### config.mk
export PLATFORM = asap7
export DESIGN_NAME = arashi_thread_drain
export DESIGN_NICKNAME = d
export VERILOG_FILES = /design/src/rtl/arashi_thread_drain.sv
export SDC_FILE = /design/constraint.sdc
export NUM_CORES = 1
export LEC_CHECK = 0
export BUFFER_PORTS_ARGS = -buffer_cell BUFx2_ASAP7_75t_R
export CELL_PAD_IN_SITES_DETAIL_PLACEMENT = 1
export CELL_PAD_IN_SITES_GLOBAL_PLACEMENT = 1
export CORE_UTILIZATION = 44
export CORNER = WC
export DETAILED_ROUTE_END_ITERATION = 16
export GPL_TIMING_DRIVEN = 0
export HOLD_SLACK_MARGIN = 6.0
export PLACE_DENSITY = 0.92
export SLEW_MARGIN = 5
export SYNTH_ARGS = -nofsm -noshare
export SYNTH_HDL_FRONTEND = slang
export SYNTH_SLANG_ARGS = --single-unit
export TNS_END_PERCENT = 1
### constraint.sdc
# times in ps, capacitances in fF
create_clock -name clk -period 480 [get_ports clk]
set_input_delay 0 -clock clk [delete_from_list [all_inputs] [get_ports clk]]
set_output_delay 0 -clock clk [all_outputs]
set_load 1 [all_outputs]
### src/rtl/arashi_thread_drain.sv
// -----------------------------------------------------------------------------
// arashi_thread_drain
//
// Read-side controller for a 3-entry thread cache. The cache has no
// empty/full flags and a 1-cycle read latency. This block keeps a mirror of
// the cache occupancy by snooping the producer's write strobe, and it issues
// cache reads only when the cache holds data. The registered cache output is
// turned into a valid/ready stream through a 2-entry skid buffer.
//
// Ports
//   clk          : single clock, rising edge
//   rst          : synchronous active-high reset
//   cache_w_ena  : snoop of the producer's write strobe into the cache
//   cache_full   : mirror count == 3; producer must hold off writes
//   cache_r_ena  : read strobe to the cache (registered state + m_ready)
//   cache_data   : cache data_out, valid the cycle after cache_r_ena
//   m_valid      : output word valid
//   m_ready      : downstream accepts m_data when m_valid && m_ready
//   m_data       : output word, head of the skid buffer
//   wr_drop_err  : sticky, a write was seen while the cache was full
// -----------------------------------------------------------------------------
module arashi_thread_drain #(
    parameter int DATA_WIDTH = 32,
    parameter int OBUF_DEPTH = 2
) (
    input  logic                  clk,
    input  logic                  rst,
    input  logic                  cache_w_ena,
    output logic                  cache_full,
    output logic                  cache_r_ena,
    input  logic [DATA_WIDTH-1:0] cache_data,
    output logic                  m_valid,
    input  logic                  m_ready,
    output logic [DATA_WIDTH-1:0] m_data,
    output logic                  wr_drop_err
);

    localparam logic [2:0] OB_DEPTH_C = 3'(OBUF_DEPTH);

    logic [1:0]            cnt_q;
    logic [1:0]            cnt_d;
    logic                  rd_pend_q;
    logic [DATA_WIDTH-1:0] obuf_q [2];
    logic [DATA_WIDTH-1:0] obuf_d [2];
    logic [1:0]            ob_cnt_q;
    logic [1:0]            ob_cnt_d;
    logic                  err_q;
    logic                  err_d;

    logic                  w_acc_s;
    logic                  pop_s;
    logic                  r_ena_s;
    logic [2:0]            occ_s;
    logic [1:0]            ob_after_pop_s;

    // Outputs are decodes of registered state, except the read strobe which
    // must see this cycle's pop to sustain one word per cycle.
    assign m_valid     = (ob_cnt_q != 2'd0);
    assign m_data      = obuf_q[0];
    assign cache_full  = (cnt_q == 2'd3);
    assign wr_drop_err = err_q;
    assign cache_r_ena = r_ena_s;

    // Read issue decision and occupancy mirror update.
    always_comb begin
        w_acc_s = 1'b0;
        pop_s   = 1'b0;
        occ_s   = 3'd0;
        r_ena_s = 1'b0;
        cnt_d   = cnt_q;
        err_d   = err_q;

        // The cache refuses a write at backlog 3 regardless of a same-cycle read.
        w_acc_s = cache_w_ena && (cnt_q != 2'd3);
        pop_s   = m_valid && m_ready;

        // Skid slots already claimed: buffered words plus the read in flight.
        // A slot is free when claimed < depth + pop.
        occ_s   = {1'b0, ob_cnt_q} + {2'b00, rd_pend_q};
        r_ena_s = (cnt_q != 2'd0) && (occ_s < (OB_DEPTH_C + {2'b00, pop_s}));

        case ({w_acc_s, r_ena_s})
            2'b10:   cnt_d = cnt_q + 2'd1;
            2'b01:   cnt_d = cnt_q - 2'd1;
            default: cnt_d = cnt_q;
        endcase

        err_d = err_q | (cache_w_ena && (cnt_q == 2'd3));
    end

    // Skid buffer: shift on pop first, then land the returning read at the tail.
    always_comb begin
        obuf_d         = obuf_q;
        ob_after_pop_s = ob_cnt_q;
        ob_cnt_d       = ob_cnt_q;

        if (pop_s) begin
            obuf_d[0]      = obuf_q[1];
            ob_after_pop_s = ob_cnt_q - 2'd1;
        end else begin
            ob_after_pop_s = ob_cnt_q;
        end

        if (rd_pend_q) begin
            case (ob_after_pop_s)
                2'd0:    obuf_d[0] = cache_data;
                2'd1:    obuf_d[1] = cache_data;
                default: obuf_d[1] = cache_data;
            endcase
            ob_cnt_d = ob_after_pop_s + 2'd1;
        end else begin
            ob_cnt_d = ob_after_pop_s;
        end
    end

    // State registers with synchronous reset; reset discards any read in flight.
    always_ff @(posedge clk) begin
        if (rst) begin
            cnt_q     <= 2'd0;
            rd_pend_q <= 1'b0;
            ob_cnt_q  <= 2'd0;
            obuf_q[0] <= '0;
            obuf_q[1] <= '0;
            err_q     <= 1'b0;
        end else begin
            cnt_q     <= cnt_d;
            rd_pend_q <= r_ena_s;
            ob_cnt_q  <= ob_cnt_d;
            obuf_q[0] <= obuf_d[0];
            obuf_q[1] <= obuf_d[1];
            err_q     <= err_d;
        end
    end

endmodule

-- Word-level counts from Yosys, hierarchy flattened
Cells that the tools add are included.
- bits in registers: 70
- input bits: 36
- output and inout bits: 36
- add/sub/neg operators: 6
- $lt $le $gt $ge: 1
- eq/ne operators: 4
- muxes and demuxes: 7
- bitwise operators: 2
- reductions and logical operators: 9
- operator list (kind ; count):
    two-way mux 32 bit ; 3
    two-way mux 64 bit ; 1
    nonzero test 2 bit ; 3
    adder 2 x 1 -> 2 bit (second input constant) ; 2
    equality test 2 bit (second input constant) ; 2
    logical AND 1 bit ; 4
    two-way mux 2 bit ; 2
    one-hot mux 2 bit (2 select lines) ; 1
    subtractor 2 x 1 -> 2 bit (second input constant) ; 2
    adder 2 x 1 -> 3 bit ; 1
    adder 2 x 1 -> 3 bit (first input constant) ; 1
    less-than comparator 3 bit ; 1
    equality test 2 x 1 -> 1 bit (second input constant) ; 1
    logical NOT 2 bit ; 1
    != test 2 bit (second input constant) ; 1
    AND reduction 2 bit ; 1
    NOT 1 bit ; 1
    OR 1 bit ; 1

-- Logic depth before layout (Yosys ltp)
Gate-level depths: netlist of the first run.
- depth in word-level cells: 7
- mapped depth: 7

-- Worst setup path before layout of the first run
No wires, ideal clock.
- kind: flip-flop to flip-flop
- start point: register ob_cnt_q[1]
- end point: register obuf_q, in the netlist m_data[10]
- library setup time: 28.3 ps
- arrival time: 322.0 ps
- data required time: 451.7 ps
- setup slack: 129.6 ps
- cell stages (with the launch flop): 6
- path buffers: 1
- clock period less this slack: 350.4 ps
- path through: DFFHQNx1 -> NAND2x1 -> NAND2x1 -> BUFx4f -> AOI211x1 -> OA21x2
- word-level cells in the longest chain between the ends: 6
- elaborated cells on any way between the ends: 8
- RTL lines (item ; line ; text):
    from (decl) ; 45 ; logic [1:0] ob_cnt_q;
    from (signal assigned) ; 128 ; ob_cnt_q <= ob_cnt_d;
    branches (longest 5 deep; another with subtractor 2 x 1 -> 2 bit) ; n/a ;
    two-way mux 64 bit * ; 104 ; if (rd_pend_q) begin
    to (decl) ; 43 ; logic [DATA_WIDTH-1:0] obuf_q [2];
Every way passes the cells marked *.
A chain may end at the register's enable or synchronous reset.

-- Worst setup path in the final report of the first run
- start point: register rd_pend_q
- end point: register obuf_q[29] in the netlist's numbering
- word-level cells in the longest chain between the ends: 1
- RTL lines (item ; line ; text):
    from (decl) ; 42 ; logic rd_pend_q;
    from (signal assigned) ; 127 ; rd_pend_q <= r_ena_s;
    AND reduction 2 bit (no line) ; n/a ;
No other way between the ends.

==> results_tabular.tex, run 1 <==
\begin{tabular}{lr}
\hline
Metric & Value \\
\hline
\multicolumn{2}{l}{\textbf{Run status}} \\
Result of the run & completed \\
\multicolumn{2}{l}{\textbf{Worst setup path}} \\
Launch point of the worst reg-to-reg path & rd\_pend\_q \\
Crit-path slowest cell & DFFHQNx1\_ASAP7\_75t\_R \\
Data required time of the critical path & 551 ps \\
Cell-by-cell trace of the critical path & INVx1, NAND2x2, BUFx2, OA211x2, BUFx2 \\
Capture point of the worst reg-to-reg path & obuf\_q[29] \\
Most used cell, CP & BUFx2\_ASAP7\_75t\_R \\
Critical Setup Path Class & register to register \\
Critical path capture point type & register \\
Highest cell delay on the worst timing path & 92 ps \\
Type of element launching the critical path & register \\
CP bufs+invs & 3 \\
Worst R2R Setup Slack & 84 ps \\
Largest fanout of any net on the critical path & 10 \\
Endpoint arrival time on the critical path & 467 ps \\
Worst path top cell family by delay & buffers and inverters \\
Number of cell instances on the worst register-to-register path & 5 \\
\multicolumn{2}{l}{\textbf{Routing}} \\
DRC violation count after routing & 0 \\
Total number of vias & 4304 \\
Total M3 wirelength after detailed routing & 671 um \\
Detailed Routing Iterations Pass 1 & 3 \\
M2 WL & 461 um \\
Vias/cell & 6.48 \\
Detail-routed net length per standard cell & 1.93 um \\
Total Wirelength & 1280 um \\
Violation count after the first detailed-routing iteration & 86 \\
Count of nets left with antenna violations after detail routing & 0 \\
Total M4 wirelength after detailed routing & 101 um \\
Top metal layer carrying routed signals & M5 \\
\multicolumn{2}{l}{\textbf{Clock tree}} \\
CTS sink count & 70 \\
Post-CTS Resized & 0 \\
Max H-tree Level & 3 \\
Root Buffer Master & BUFx4\_ASAP7\_75t\_R \\
Skew-Pair Late Insertion Delay & 90 ps \\
Number of CTS-inserted buffers & 9 \\
Hold Buf Count CTS & 72 \\
Clock-pin slew of the registers on the worst-case setup and hold paths & 36 ps \\
Count of buffers added by post-CTS timing repair for setup & 0 \\
CTS tree & done \\
Longest Clk Path Bufs & 2 \\
\multicolumn{2}{l}{\textbf{Global routing}} \\
Number of global-route vias before repair & 4377 \\
Pin count of the biggest net entering global routing & 11 \\
Remaining global-route overflow & 0 \\
Overall global routing resource usage & 9.49\% \\
First-pass GRT wire length & 2050 um \\
\multicolumn{2}{l}{\textbf{Placement}} \\
Standard cell area after detailed placement & 61.4 um\^{}2 \\
IO buf count & 70 \\
Minimum setup slack after placement & 88.6 ps \\
RD Place Congestion & 0.522 \\
DP Wirelength & 860 um \\
\multicolumn{2}{l}{\textbf{Timing}} \\
Unrepaired setup endpoints after global routing & false \\
Tmin final & 396 ps \\
Setup total negative slack & 0 ps \\
Worst hold slack across all endpoints & 9.18 ps \\
Tcrit/Tclk final & 82.4\% \\
Number of failing hold endpoints at the final stage & 0 \\
Layout Skew & 4.97 ps \\
Final Slew Violations & 0 \\
Worst slew margin & 60.6\% \\
Highest attainable clock frequency & 2530 MHz \\
Setup WS post-layout & 84.3 ps \\
Setup-violating endpoint count in the final report & 0 \\
Transition time at the pin with the least slew margin & 126 ps \\
\multicolumn{2}{l}{\textbf{Min path}} \\
Number of instances on the worst hold path & 4 \\
Hold Path Sink & obuf\_q[23] \\
Hold/Removal Path Class & input pin to register \\
Hold Crit Start & cache\_data[23] \\
\multicolumn{2}{l}{\textbf{Logic synthesis}} \\
Post-Synthesis Mean Instance Area & 0.127 um\^{}2 \\
Post-synthesis cell count & 426 \\
Main area contributors after synthesis & DFFHQNx1\_ASAP7\_75t\_R (38\%), AND3x1\_ASAP7\_75t\_R (11\%), AOI211x1\_ASAP7\_75t\_R (10\%) \\
Post-synth top area share & 37.8\% \\
Post-synth top flop & DFFHQNx1\_ASAP7\_75t\_R \\
Number of unique standard cell types used by synthesis & 24 \\
Sequential-to-total area share from yosys stat & 37.8\% \\
Cell taking the most area after synthesis & DFFHQNx1\_ASAP7\_75t\_R \\
Net count after synthesis & 462 \\
Warnings, synthesis & 1 \\
Count of state elements after synthesis & 70 \\
Mapped Area & 53.9 um\^{}2 \\
Leading cell type by number of instances after synthesis & DFFHQNx1\_ASAP7\_75t\_R \\
Fraction of registers with async set/reset & 0\% \\
Synth top cells by count & DFFHQNx1\_ASAP7\_75t\_R (70), BUFx2\_ASAP7\_75t\_R (66), AND3x1\_ASAP7\_75t\_R (65) \\
\multicolumn{2}{l}{\textbf{Power and ir drop}} \\
Power share of the sequential group & 39.6\% \\
Switching power total & 0.154 mW \\
Total leakage power & 1020 nW \\
Int Power & 0.331 mW \\
Power per unit of standard cell area & 7120 nW/um\^{}2 \\
Combinational cell fraction of total power & 42.1\% \\
Switching Fraction & 31.6\% \\
Worst ir drop on vdd & 2.68 mV \\
Clock Power Share & 18.4\% \\
\multicolumn{2}{l}{\textbf{Floorplan}} \\
Row count & 40 \\
Die X & 13.1 um \\
Placeable core region & 119 um\^{}2 \\
Die outline height & 13.1 um \\
Initial cell density of the core & 45.3\% \\
I/O pin cnt & 72 \\
Die Area & 171 um\^{}2 \\
\multicolumn{2}{l}{\textbf{Run}} \\
Number of max-cap violations & 0 \\
\multicolumn{2}{l}{\textbf{Cells and area}} \\
Count of nets after finishing & 616 \\
Diodes inserted & 0 \\
Filler cell count & 894 \\
Final core utilization & 57.4\% \\
Area overhead of the layout relative to synthesis & 26.6\% \\
Share of post-route cells with drive strength above 1 & 56.7\% \\
Post-layout instance area & 68.3 um\^{}2 \\
\hline
\end{tabular}
-- power by group through the flow --
stage / Sequential, mW / Clock (mW) / Combinational [mW]
after floorplan: 0.195 / 0 / 0.152
after CTS: 0.192 / 0.0891 / 0.204
final: 0.192 / 0.0893 / 0.204
after global routing: 0.193 / 0.0933 / 0.215
after detailed placement: 0.198 / 0 / 0.194
after global placement: 0.197 / 0 / 0.190
-- tightest hold or removal path, delay by kind of cell --
family	cells	cell delay [ps]
compound gates	1	47
buf+inv	3	78
-- final cells by class --
| class | instances | area [um^2] | share of cell area [%] |
|---|---|---|---|
| Buffer | 97 | 7.84 | 11.5 |
| Clock buffer | 15 | 1.57 | 2.31 |
| Inverter | 37 | 1.62 | 2.37 |
| Multi-Input combinational cell | 222 | 24.1 | 35.2 |
| Sequential cell | 70 | 20.4 | 29.9 |
| Tap cell | 80 | 2.33 | 3.42 |
| Timing Repair Buffer | 143 | 10.4 | 15.3 |
-- cell families after synthesis --
| family | after synthesis | synth area share [%] |
|---|---|---|
| AO/OA/AOI/OAI | 105 | 25.2 |
| XOR/XNOR | 2 | 0.595 |
| buffers and inverters | 134 | 17.5 |
| flip-flops | 70 | 37.8 |
| AND/OR/NAND/NOR | 115 | 18.8 |
-- stage by stage --
stage               instances  power [mW]
floorplan                 426       0.347
global placement          576       0.387
detailed placement        576       0.392
CTS                       663       0.485
global route              664       0.502
finish                    664       0.486
-- cells in the final DEF, fill, tap and decap left out --
cell type             netlist  final
XOR2x2_ASAP7_75t_R          1      1
OR2x2_ASAP7_75t_R           1      1
OA21x2_ASAP7_75t_R         33     33
BUFx3_ASAP7_75t_R          24     24
NOR2x1_ASAP7_75t_R          3      3
OR4x1_ASAP7_75t_R           1      1
AOI211x1_ASAP7_75t_R       32     32
OA211x2_ASAP7_75t_R        33     33
AND2x2_ASAP7_75t_R          6      6
BUFx4_ASAP7_75t_R           0      9
OR3x1_ASAP7_75t_R           2      2
BUFx10_ASAP7_75t_R          0      1
AOI21x1_ASAP7_75t_R         2      2
DFFHQNx1_ASAP7_75t_R       70     70
AO221x1_ASAP7_75t_R         1      1
NAND2x2_ASAP7_75t_R         1      1
BUFx6f_ASAP7_75t_R          4      4
NAND2x1_ASAP7_75t_R        35     35
AND5x1_ASAP7_75t_R          1      1
AO21x1_ASAP7_75t_R          3      3
BUFx2_ASAP7_75t_R          66    212
AND3x1_ASAP7_75t_R         65     65
BUFx4f_ASAP7_75t_R          3      5
OAI21x1_ASAP7_75t_R         1      1
INVx1_ASAP7_75t_R          37     37
XNOR2x2_ASAP7_75t_R         1      1
-- worst max path at each step --
| stage | startpoint | endpoint | slack [ps] | cells after the start |
|---|---|---|---|---|
| CTS | rd_pend_q | obuf_q[29] | 83 | 5 |
| finish | rd_pend_q | obuf_q[29] | 84 | 5 |
| global placement | ob_cnt_q[1] | m_data[30] | 95 | 5 |
| global route | ob_cnt_q[1] | m_data[6] | 69 | 5 |
| detailed placement | rd_pend_q | obuf_q[4] | 89 | 5 |
| floorplan | ob_cnt_q[1] | m_data[10] | 130 | 5 |
-- registers in the layout, indices dropped and copies added (netlist names) --
signal,flops
m_data,32
wr_drop_err,1
rd_pend_q,1
ob_cnt_q,2
obuf_q,32
cnt_q,2
-- layer usage --
layer	vias to the layer above	GRT usage, %
M7	-	0
M6	0	0
M4	57	2.60
M1	1698	-
M3	223	20.7
M2	2326	19.8
M5	0	2.78
No activity file was read; power rests on OpenSTA's default activity.
==> inputs of run 2 (changes only) <==
- clock period: 480 -> 410 ps (I/O delays scaled with it)
==> run 2 against run 1 <==
Final cell count is the same. Utilization about the same. Die area unchanged. Maximum frequency decreased by 0.31%. Wire length fell by 0.16%. Largest power group unchanged. Hold slack lost 0.098 ps. Critical endpoint unchanged. Clock skew is essentially flat. Count of clock-buffer cells in the layout stayed put.
==> results_tabular.tex, run 2 (synthesis gave the netlist of run 1 again) <==
\begin{tabular}{lr}
\hline
Metric & Value \\
\hline
\multicolumn{2}{l}{\textbf{Worst setup path}} \\
Critical path capture point type & register \\
Critical Setup Path Class & register to register \\
Endpoint arrival time on the critical path & 468 ps (about the same) \\
Crit-path slowest cell & DFFHQNx1\_ASAP7\_75t\_R \\
Highest cell delay on the worst timing path & 118 ps (+27 ps) \\
Type of element launching the critical path & register \\
Most used cell, CP & BUFx2\_ASAP7\_75t\_R \\
Data required time of the critical path & 481 ps (-70 ps) \\
Largest fanout of any net on the critical path & 10 (unchanged) \\
Worst setup startpoint & ob\_cnt\_q[1] \\
Cell-by-cell trace of the critical path & OAI21x1, NAND2x2, BUFx2, OA211x2, BUFx2 \\
Launch point of the worst reg-to-reg path & ob\_cnt\_q[1] \\
\multicolumn{2}{l}{\textbf{Clock tree}} \\
Number of CTS-inserted buffers & 9 (unchanged) \\
Root Buffer Master & BUFx4\_ASAP7\_75t\_R \\
Clock-pin slew of the registers on the worst-case setup and hold paths & 36 ps (about the same) \\
Max H-tree Level & 3 (unchanged) \\
Longest Clk Path Bufs & 2 (unchanged) \\
CTS sink count & 70 (unchanged) \\
Skew-Pair Late Insertion Delay & 90 ps (about the same) \\
Count of buffers added by post-CTS timing repair for setup & 0 (unchanged) \\
CTS tree & done \\
\multicolumn{2}{l}{\textbf{Routing}} \\
Count of nets left with antenna violations after detail routing & 0 (unchanged) \\
Total Wirelength & 1280 um (-0.16\%) \\
Vias/cell & 6.47 (-0.19\%) \\
Total number of vias & 4296 (-0.19\%) \\
Detailed Routing Iterations Pass 1 & 3 (unchanged) \\
Violation count after the first detailed-routing iteration & 99 (+15\%) \\
Detail-routed net length per standard cell & 1.93 um (-0.16\%) \\
DRC violation count after routing & 0 (unchanged) \\
\multicolumn{2}{l}{\textbf{Cells and area}} \\
Commonest cells after routing, fill and taps aside & BUFx2\_ASAP7\_75t\_R (212), DFFHQNx1\_ASAP7\_75t\_R (70), AND3x1\_ASAP7\_75t\_R (65), INVx1\_ASAP7\_75t\_R (37), NAND2x1\_ASAP7\_75t\_R (34) \\
Filler cell count & 892 (-0.22\%) \\
Area occupied by registers & 20.4 um\^{}2 (unchanged) \\
Diodes inserted & 0 (unchanged) \\
Share of post-route cells with drive strength above 1 & 56.8\% (+0.17 points) \\
Footprint of the multi-input gates & 24.1 um\^{}2 (+0.24\%) \\
Area overhead of the layout relative to synthesis & 26.7\% (about the same) \\
Most common library cell in the layout ignoring fill and taps & BUFx2\_ASAP7\_75t\_R \\
Count of nets after finishing & 616 (unchanged) \\
\multicolumn{2}{l}{\textbf{Floorplan}} \\
Die X & 13.1 um (unchanged) \\
Placeable core region & 119 um\^{}2 (unchanged) \\
Die outline height & 13.1 um (unchanged) \\
Row count & 40 (unchanged) \\
Die Area & 171 um\^{}2 (unchanged) \\
I/O pin cnt & 72 (unchanged) \\
Initial cell density of the core & 45.3\% (unchanged) \\
\multicolumn{2}{l}{\textbf{Timing}} \\
Layout Skew & 4.96 ps (-0.0127 ps) \\
Transition time at the pin with the least slew margin & 126 ps (-0.639 ps) \\
Unrepaired setup endpoints after global routing & true \\
Number of failing hold endpoints at the final stage & 0 (unchanged) \\
Setup-violating endpoint count in the final report & 0 (unchanged) \\
Worst hold slack across all endpoints & 9.08 ps (-0.0978 ps) \\
Setup WS post-layout & 13.1 ps (-71.2 ps) \\
Highest attainable clock frequency & 2520 MHz (-0.31\%) \\
Final Slew Violations & 0 (unchanged) \\
Worst slew margin & 60.8\% (+0.20 points) \\
Tmin final & 397 ps (+1.22 ps) \\
Tcrit/Tclk final & 96.8\% (+14 points) \\
\multicolumn{2}{l}{\textbf{Power and ir drop}} \\
Total leakage power & 1020 nW (+0.15\%) \\
Post-route total power & 0.569 mW (+17\%) \\
Worst ir drop on vdd & 3.13 mV (+17\%) \\
Power per unit of standard cell area & 8330 nW/um\^{}2 (+17\%) \\
\multicolumn{2}{l}{\textbf{Placement}} \\
Minimum setup slack after placement & 18.6 ps (-70.0 ps) \\
RD Place Congestion & 0.522 (unchanged) \\
DP Wirelength & 860 um (unchanged) \\
IO buf count & 70 (unchanged) \\
\multicolumn{2}{l}{\textbf{Global routing}} \\
First-pass GRT wire length & 2050 um (unchanged) \\
Pin count of the biggest net entering global routing & 11 (unchanged) \\
Number of global-route vias before repair & 4377 (unchanged) \\
Overall global routing resource usage & 9.49\% (unchanged) \\
Remaining global-route overflow & 0 (unchanged) \\
\multicolumn{2}{l}{\textbf{Run status}} \\
Result of the run & completed \\
\multicolumn{2}{l}{\textbf{Min path}} \\
Hold Crit Start & cache\_data[23] \\
Hold/Removal Path Class & input pin to register \\
\multicolumn{2}{l}{\textbf{Run}} \\
Number of max-cap violations & 0 (unchanged) \\
\hline
\end{tabular}
## run 2: cell count changes in the layout (fill, tap and decap cells not counted)
| cell | delta |
|---|---|
| NAND2x1_ASAP7_75t_R | -1 |
| NAND2x2_ASAP7_75t_R | +1 |
## run 2: where the power goes
group,total (mW),leakage (nW),internal [mW],switching (mW)
clock,0.104,25.7,0.0512,0.0531
combinational,0.240,816,0.130,0.109
sequential,0.225,180,0.207,0.0176
## run 2: repair_timing
action | CTS | global route
hold endpoints to repair | 68 | 1
hold buffers | 72 | 1
setup endpoints to repair | 0 | 2
gates resized for setup | 0 | 1
## run 2: final cells by class
cell class,count,area share (%)
buffer,97,11.5
clock buffer,15,2.30
inverter,37,2.37
multi-input combinational,222,35.3
sequential,70,29.9
tap,80,3.41
timing repair buffer,143,15.3
## run 2: layer usage
metal	part of all wire [%]	wire, um	vias to the layer above	track usage (%)
M3	52	670	225	20.7
M6	0	0	0	0
M4	8.0	102	58	2.60
M7	0	0	-	0
M5	3.7	47	0	2.78
M2	36	459	2315	19.8
M1	-	-	1698	-
## run 2: worst paths after layout
| check | to | slack, ps | cells past startpoint |
|---|---|---|---|
| min reg2reg | m_data[4] | 119 | 2 |
| min | obuf_q[23] | 9 | 4 |
| max | obuf_q[29] | 13 | 5 |
| max reg2reg | obuf_q[29] | 13 | 5 |
## run 2: metrics by stage
step	cells	utilization (%)	instance area [um^2]	setup TNS, ps
floorplan	426	-	53.9	0
global placement	576	51.6	61.4	0
detailed placement	576	51.6	61.4	0
CTS	663	57.3	68.2	0
global route	664	57.4	68.3	-0.287
finish	664	57.4	68.3	0
## run 2: worst max-delay path, delay by kind of cell, from the launching register on
| family | cells | cell delay (ps) |
|---|---|---|
| simple gates | 1 | 60 |
| flops | 1 | 118 |
| compound gates | 2 | 99 |
| buf+inv | 2 | 96 |
==> inputs of run 3 (changes only) <==
- ABC_CLOCK_PERIOD_IN_PS: default -> 410
- CELL_PAD_IN_SITES_DETAIL_PLACEMENT: 1 -> 0
- CELL_PAD_IN_SITES_GLOBAL_PLACEMENT: 1 -> 2
- CORE_UTILIZATION: 44 -> 36
- SLEW_MARGIN: 5 -> 30
==> run 3 against run 2 <==
Design area rose by 2.6%. Global-route usage down 2.0 points. Critical path depth unchanged. Non-clock buffer count increased by 19. Wire length is 6.5% lower. Sequential power is essentially flat. Setup slack gained 8.2 ps. Flip-flop and latch count stayed put. Final cell count is 4.4% higher. Count of clock-buffer cells in the layout is 2 lower. Utilization shrank 10 points. Maximum frequency rose by 2.1%.
==> results_tabular.tex, run 3 (synthesis gave the netlist of run 1 again) <==
\begin{tabular}{lr}
\hline
Metric & Value \\
\hline
\multicolumn{2}{l}{\textbf{Placement}} \\
IO buf count & 70 (unchanged) \\
Standard cell area after detailed placement & 61.7 um\^{}2 (+0.48\%) \\
DP Wirelength & 802 um (-6.7\%) \\
RD Place Congestion & 0.523 (+0.17\%) \\
\multicolumn{2}{l}{\textbf{Global routing}} \\
Number of global-route vias before repair & 4198 (-4.1\%) \\
Pin count of the biggest net entering global routing & 12 (+1) \\
Overall global routing resource usage & 7.52\% (-2.0 points) \\
Remaining global-route overflow & 0 (unchanged) \\
First-pass GRT wire length & 1910 um (-6.8\%) \\
\multicolumn{2}{l}{\textbf{Worst setup path}} \\
Type of element launching the critical path & register \\
Number of cell instances on the worst register-to-register path & 5 (unchanged) \\
Capture point of the worst reg-to-reg path & obuf\_q[4] \\
Launch point of the worst reg-to-reg path & ob\_cnt\_q[1] \\
Data required time of the critical path & 485 ps (+3 ps) \\
Largest fanout of any net on the critical path & 10 (unchanged) \\
Critical path capture point type & register \\
Endpoint arrival time on the critical path & 463 ps (-5 ps) \\
Worst R2R Setup Slack & 21 ps (+8 ps) \\
Critical Setup Path Class & register to register \\
\multicolumn{2}{l}{\textbf{Timing}} \\
Final Slew Violations & 0 (unchanged) \\
Layout Skew & 5.70 ps (+0.742 ps) \\
Number of failing hold endpoints at the final stage & 0 (unchanged) \\
Transition time at the pin with the least slew margin & 121 ps (-4.79 ps) \\
Setup-violating endpoint count in the final report & 0 (unchanged) \\
Worst slew margin & 62.3\% (+1.5 points) \\
Unrepaired setup endpoints after global routing & false \\
Setup total negative slack & 0 ps (unchanged) \\
Highest attainable clock frequency & 2570 MHz (+2.1\%) \\
Tcrit/Tclk final & 94.8\% (-2.0 points) \\
Tmin final & 389 ps (-8.25 ps) \\
\multicolumn{2}{l}{\textbf{Routing}} \\
Detailed Routing Iterations Pass 1 & 3 (unchanged) \\
Detail-routed net length per standard cell & 1.73 um (-10\%) \\
Total number of vias & 4257 (-0.91\%) \\
Total Wirelength & 1200 um (-6.5\%) \\
Violation count after the first detailed-routing iteration & 70 (-29\%) \\
Count of nets left with antenna violations after detail routing & 0 (unchanged) \\
DRC violation count after routing & 0 (unchanged) \\
Vias/cell & 6.14 (-5.1\%) \\
\multicolumn{2}{l}{\textbf{Floorplan}} \\
Row count & 45 (+13\%) \\
I/O pin cnt & 72 (unchanged) \\
Initial cell density of the core & 36.4\% (-9.0 points) \\
Die X & 14.2 um (+8.9\%) \\
Die outline height & 14.2 um (+8.9\%) \\
Placeable core region & 148 um\^{}2 (+25\%) \\
Die Area & 203 um\^{}2 (+19\%) \\
\multicolumn{2}{l}{\textbf{Clock tree}} \\
Root Buffer Master & BUFx4\_ASAP7\_75t\_R \\
Max H-tree Level & 3 (unchanged) \\
CTS sink count & 70 (unchanged) \\
Clock-pin slew of the registers on the worst-case setup and hold paths & 36 ps (about the same) \\
Count of buffers added by post-CTS timing repair for setup & 0 (unchanged) \\
Skew-Pair Late Insertion Delay & 92 ps (+2 ps) \\
CTS tree & done \\
Number of CTS-inserted buffers & 9 (unchanged) \\
Longest Clk Path Bufs & 2 (unchanged) \\
\multicolumn{2}{l}{\textbf{Cells and area}} \\
Area overhead of the layout relative to synthesis & 30.0\% \\
Count of nets after finishing & 635 (+3.1\%) \\
Diodes inserted & 0 (unchanged) \\
Post-layout instance area & 70.1 um\^{}2 (+2.6\%) \\
Most common library cell in the layout ignoring fill and taps & BUFx2\_ASAP7\_75t\_R \\
Share of post-route cells with drive strength above 1 & 58.2\% (+1.4 points) \\
Commonest cells after routing, fill and taps aside & BUFx2\_ASAP7\_75t\_R (228), DFFHQNx1\_ASAP7\_75t\_R (70), AND3x1\_ASAP7\_75t\_R (65), INVx1\_ASAP7\_75t\_R (37), NAND2x1\_ASAP7\_75t\_R (34) \\
\multicolumn{2}{l}{\textbf{Min path}} \\
Hold/Removal Path Class & input pin to register \\
Hold Path Sink & obuf\_q[8] \\
Number of instances on the worst hold path & 4 (unchanged) \\
Hold Crit Start & cache\_data[8] \\
\multicolumn{2}{l}{\textbf{Power and ir drop}} \\
Worst ir drop on vdd & 1.94 mV (-38\%) \\
Total leakage power & 1040 nW (+2.1\%) \\
Power per unit of standard cell area & 8180 nW/um\^{}2 (-1.8\%) \\
\multicolumn{2}{l}{\textbf{Run status}} \\
Result of the run & completed \\
\multicolumn{2}{l}{\textbf{Run}} \\
Number of max-cap violations & 0 (unchanged) \\
\hline
\end{tabular}
-- run 3: cell types whose count changed in the layout (fill, tap and decap cells not counted) --
cell and delta:
BUFx2_ASAP7_75t_R +16, BUFx10_ASAP7_75t_R +1, INVx3_ASAP7_75t_R +2
-- run 3: cell type report --
cell class / count / area, um^2
tap: 90 / 2.62
buffer: 97 / 7.84
clock inverter: 2 / 0.146
clock buffer: 13 / 1.56
fill: 785 / 78.1
sequential: 70 / 20.4
timing repair buffer: 162 / 11.8
inverter: 37 / 1.62
multi-input combinational: 222 / 24.1
-- run 3: power breakdown --
| group | leakage [nW] | internal, mW | switching, mW |
|---|---|---|---|
| registers | 180 | 0.207 | 0.0169 |
| logic | 834 | 0.131 | 0.106 |
| clock network | 29.2 | 0.0553 | 0.0561 |
| total | 1040 | 0.394 | 0.179 |
-- run 3: worst max-delay path by stage --
stage | from | to | cells after the start
after floorplan | ob_cnt_q[1] | m_data[10] | 5
after global placement | rd_pend_q | obuf_q[29] | 5
after detailed placement | rd_pend_q | obuf_q[4] | 5
after CTS | ob_cnt_q[1] | m_data[6] | 5
after global routing | rd_pend_q | obuf_q[29] | 5
final | ob_cnt_q[1] | obuf_q[4] | 5
-- run 3: layer usage --
layer  wire (um)  track usage [%]
M4            98             2.24
M2           470             16.8
M7             0                0
M5            54             2.89
M6             0                0
M3           574             14.7
-- run 3: through the flow --
stage	utilization [%]	setup WS [ps]	power (mW)	hold WS (ps)	cells
floorplan	-	59.6	0.406	18.8	426
global placement	41.6	22.9	0.455	45.9	586
detailed placement	41.6	16.0	0.457	47.2	586
CTS	46.3	15.4	0.574	6.96	673
global route	47.3	1.73	0.596	6.06	693
finish	47.3	21.4	0.574	9.41	693
-- run 3: timing repair --
item / in CTS / in global routing
endpoints found under the hold margin: 68 / 20
hold buffers: 72 / 20
gates resized for setup: 0 / 1
endpoints found under the setup margin: 0 / 4
-- run 3: critical path, stage by stage, from the launching register on --
cell and delay, ps:
DFFHQNx1_ASAP7_75t_R 117, OAI21x1_ASAP7_75t_R 48, NAND2x2_ASAP7_75t_R 60, BUFx2_ASAP7_75t_R 69
OA211x2_ASAP7_75t_R 50, BUFx2_ASAP7_75t_R 26
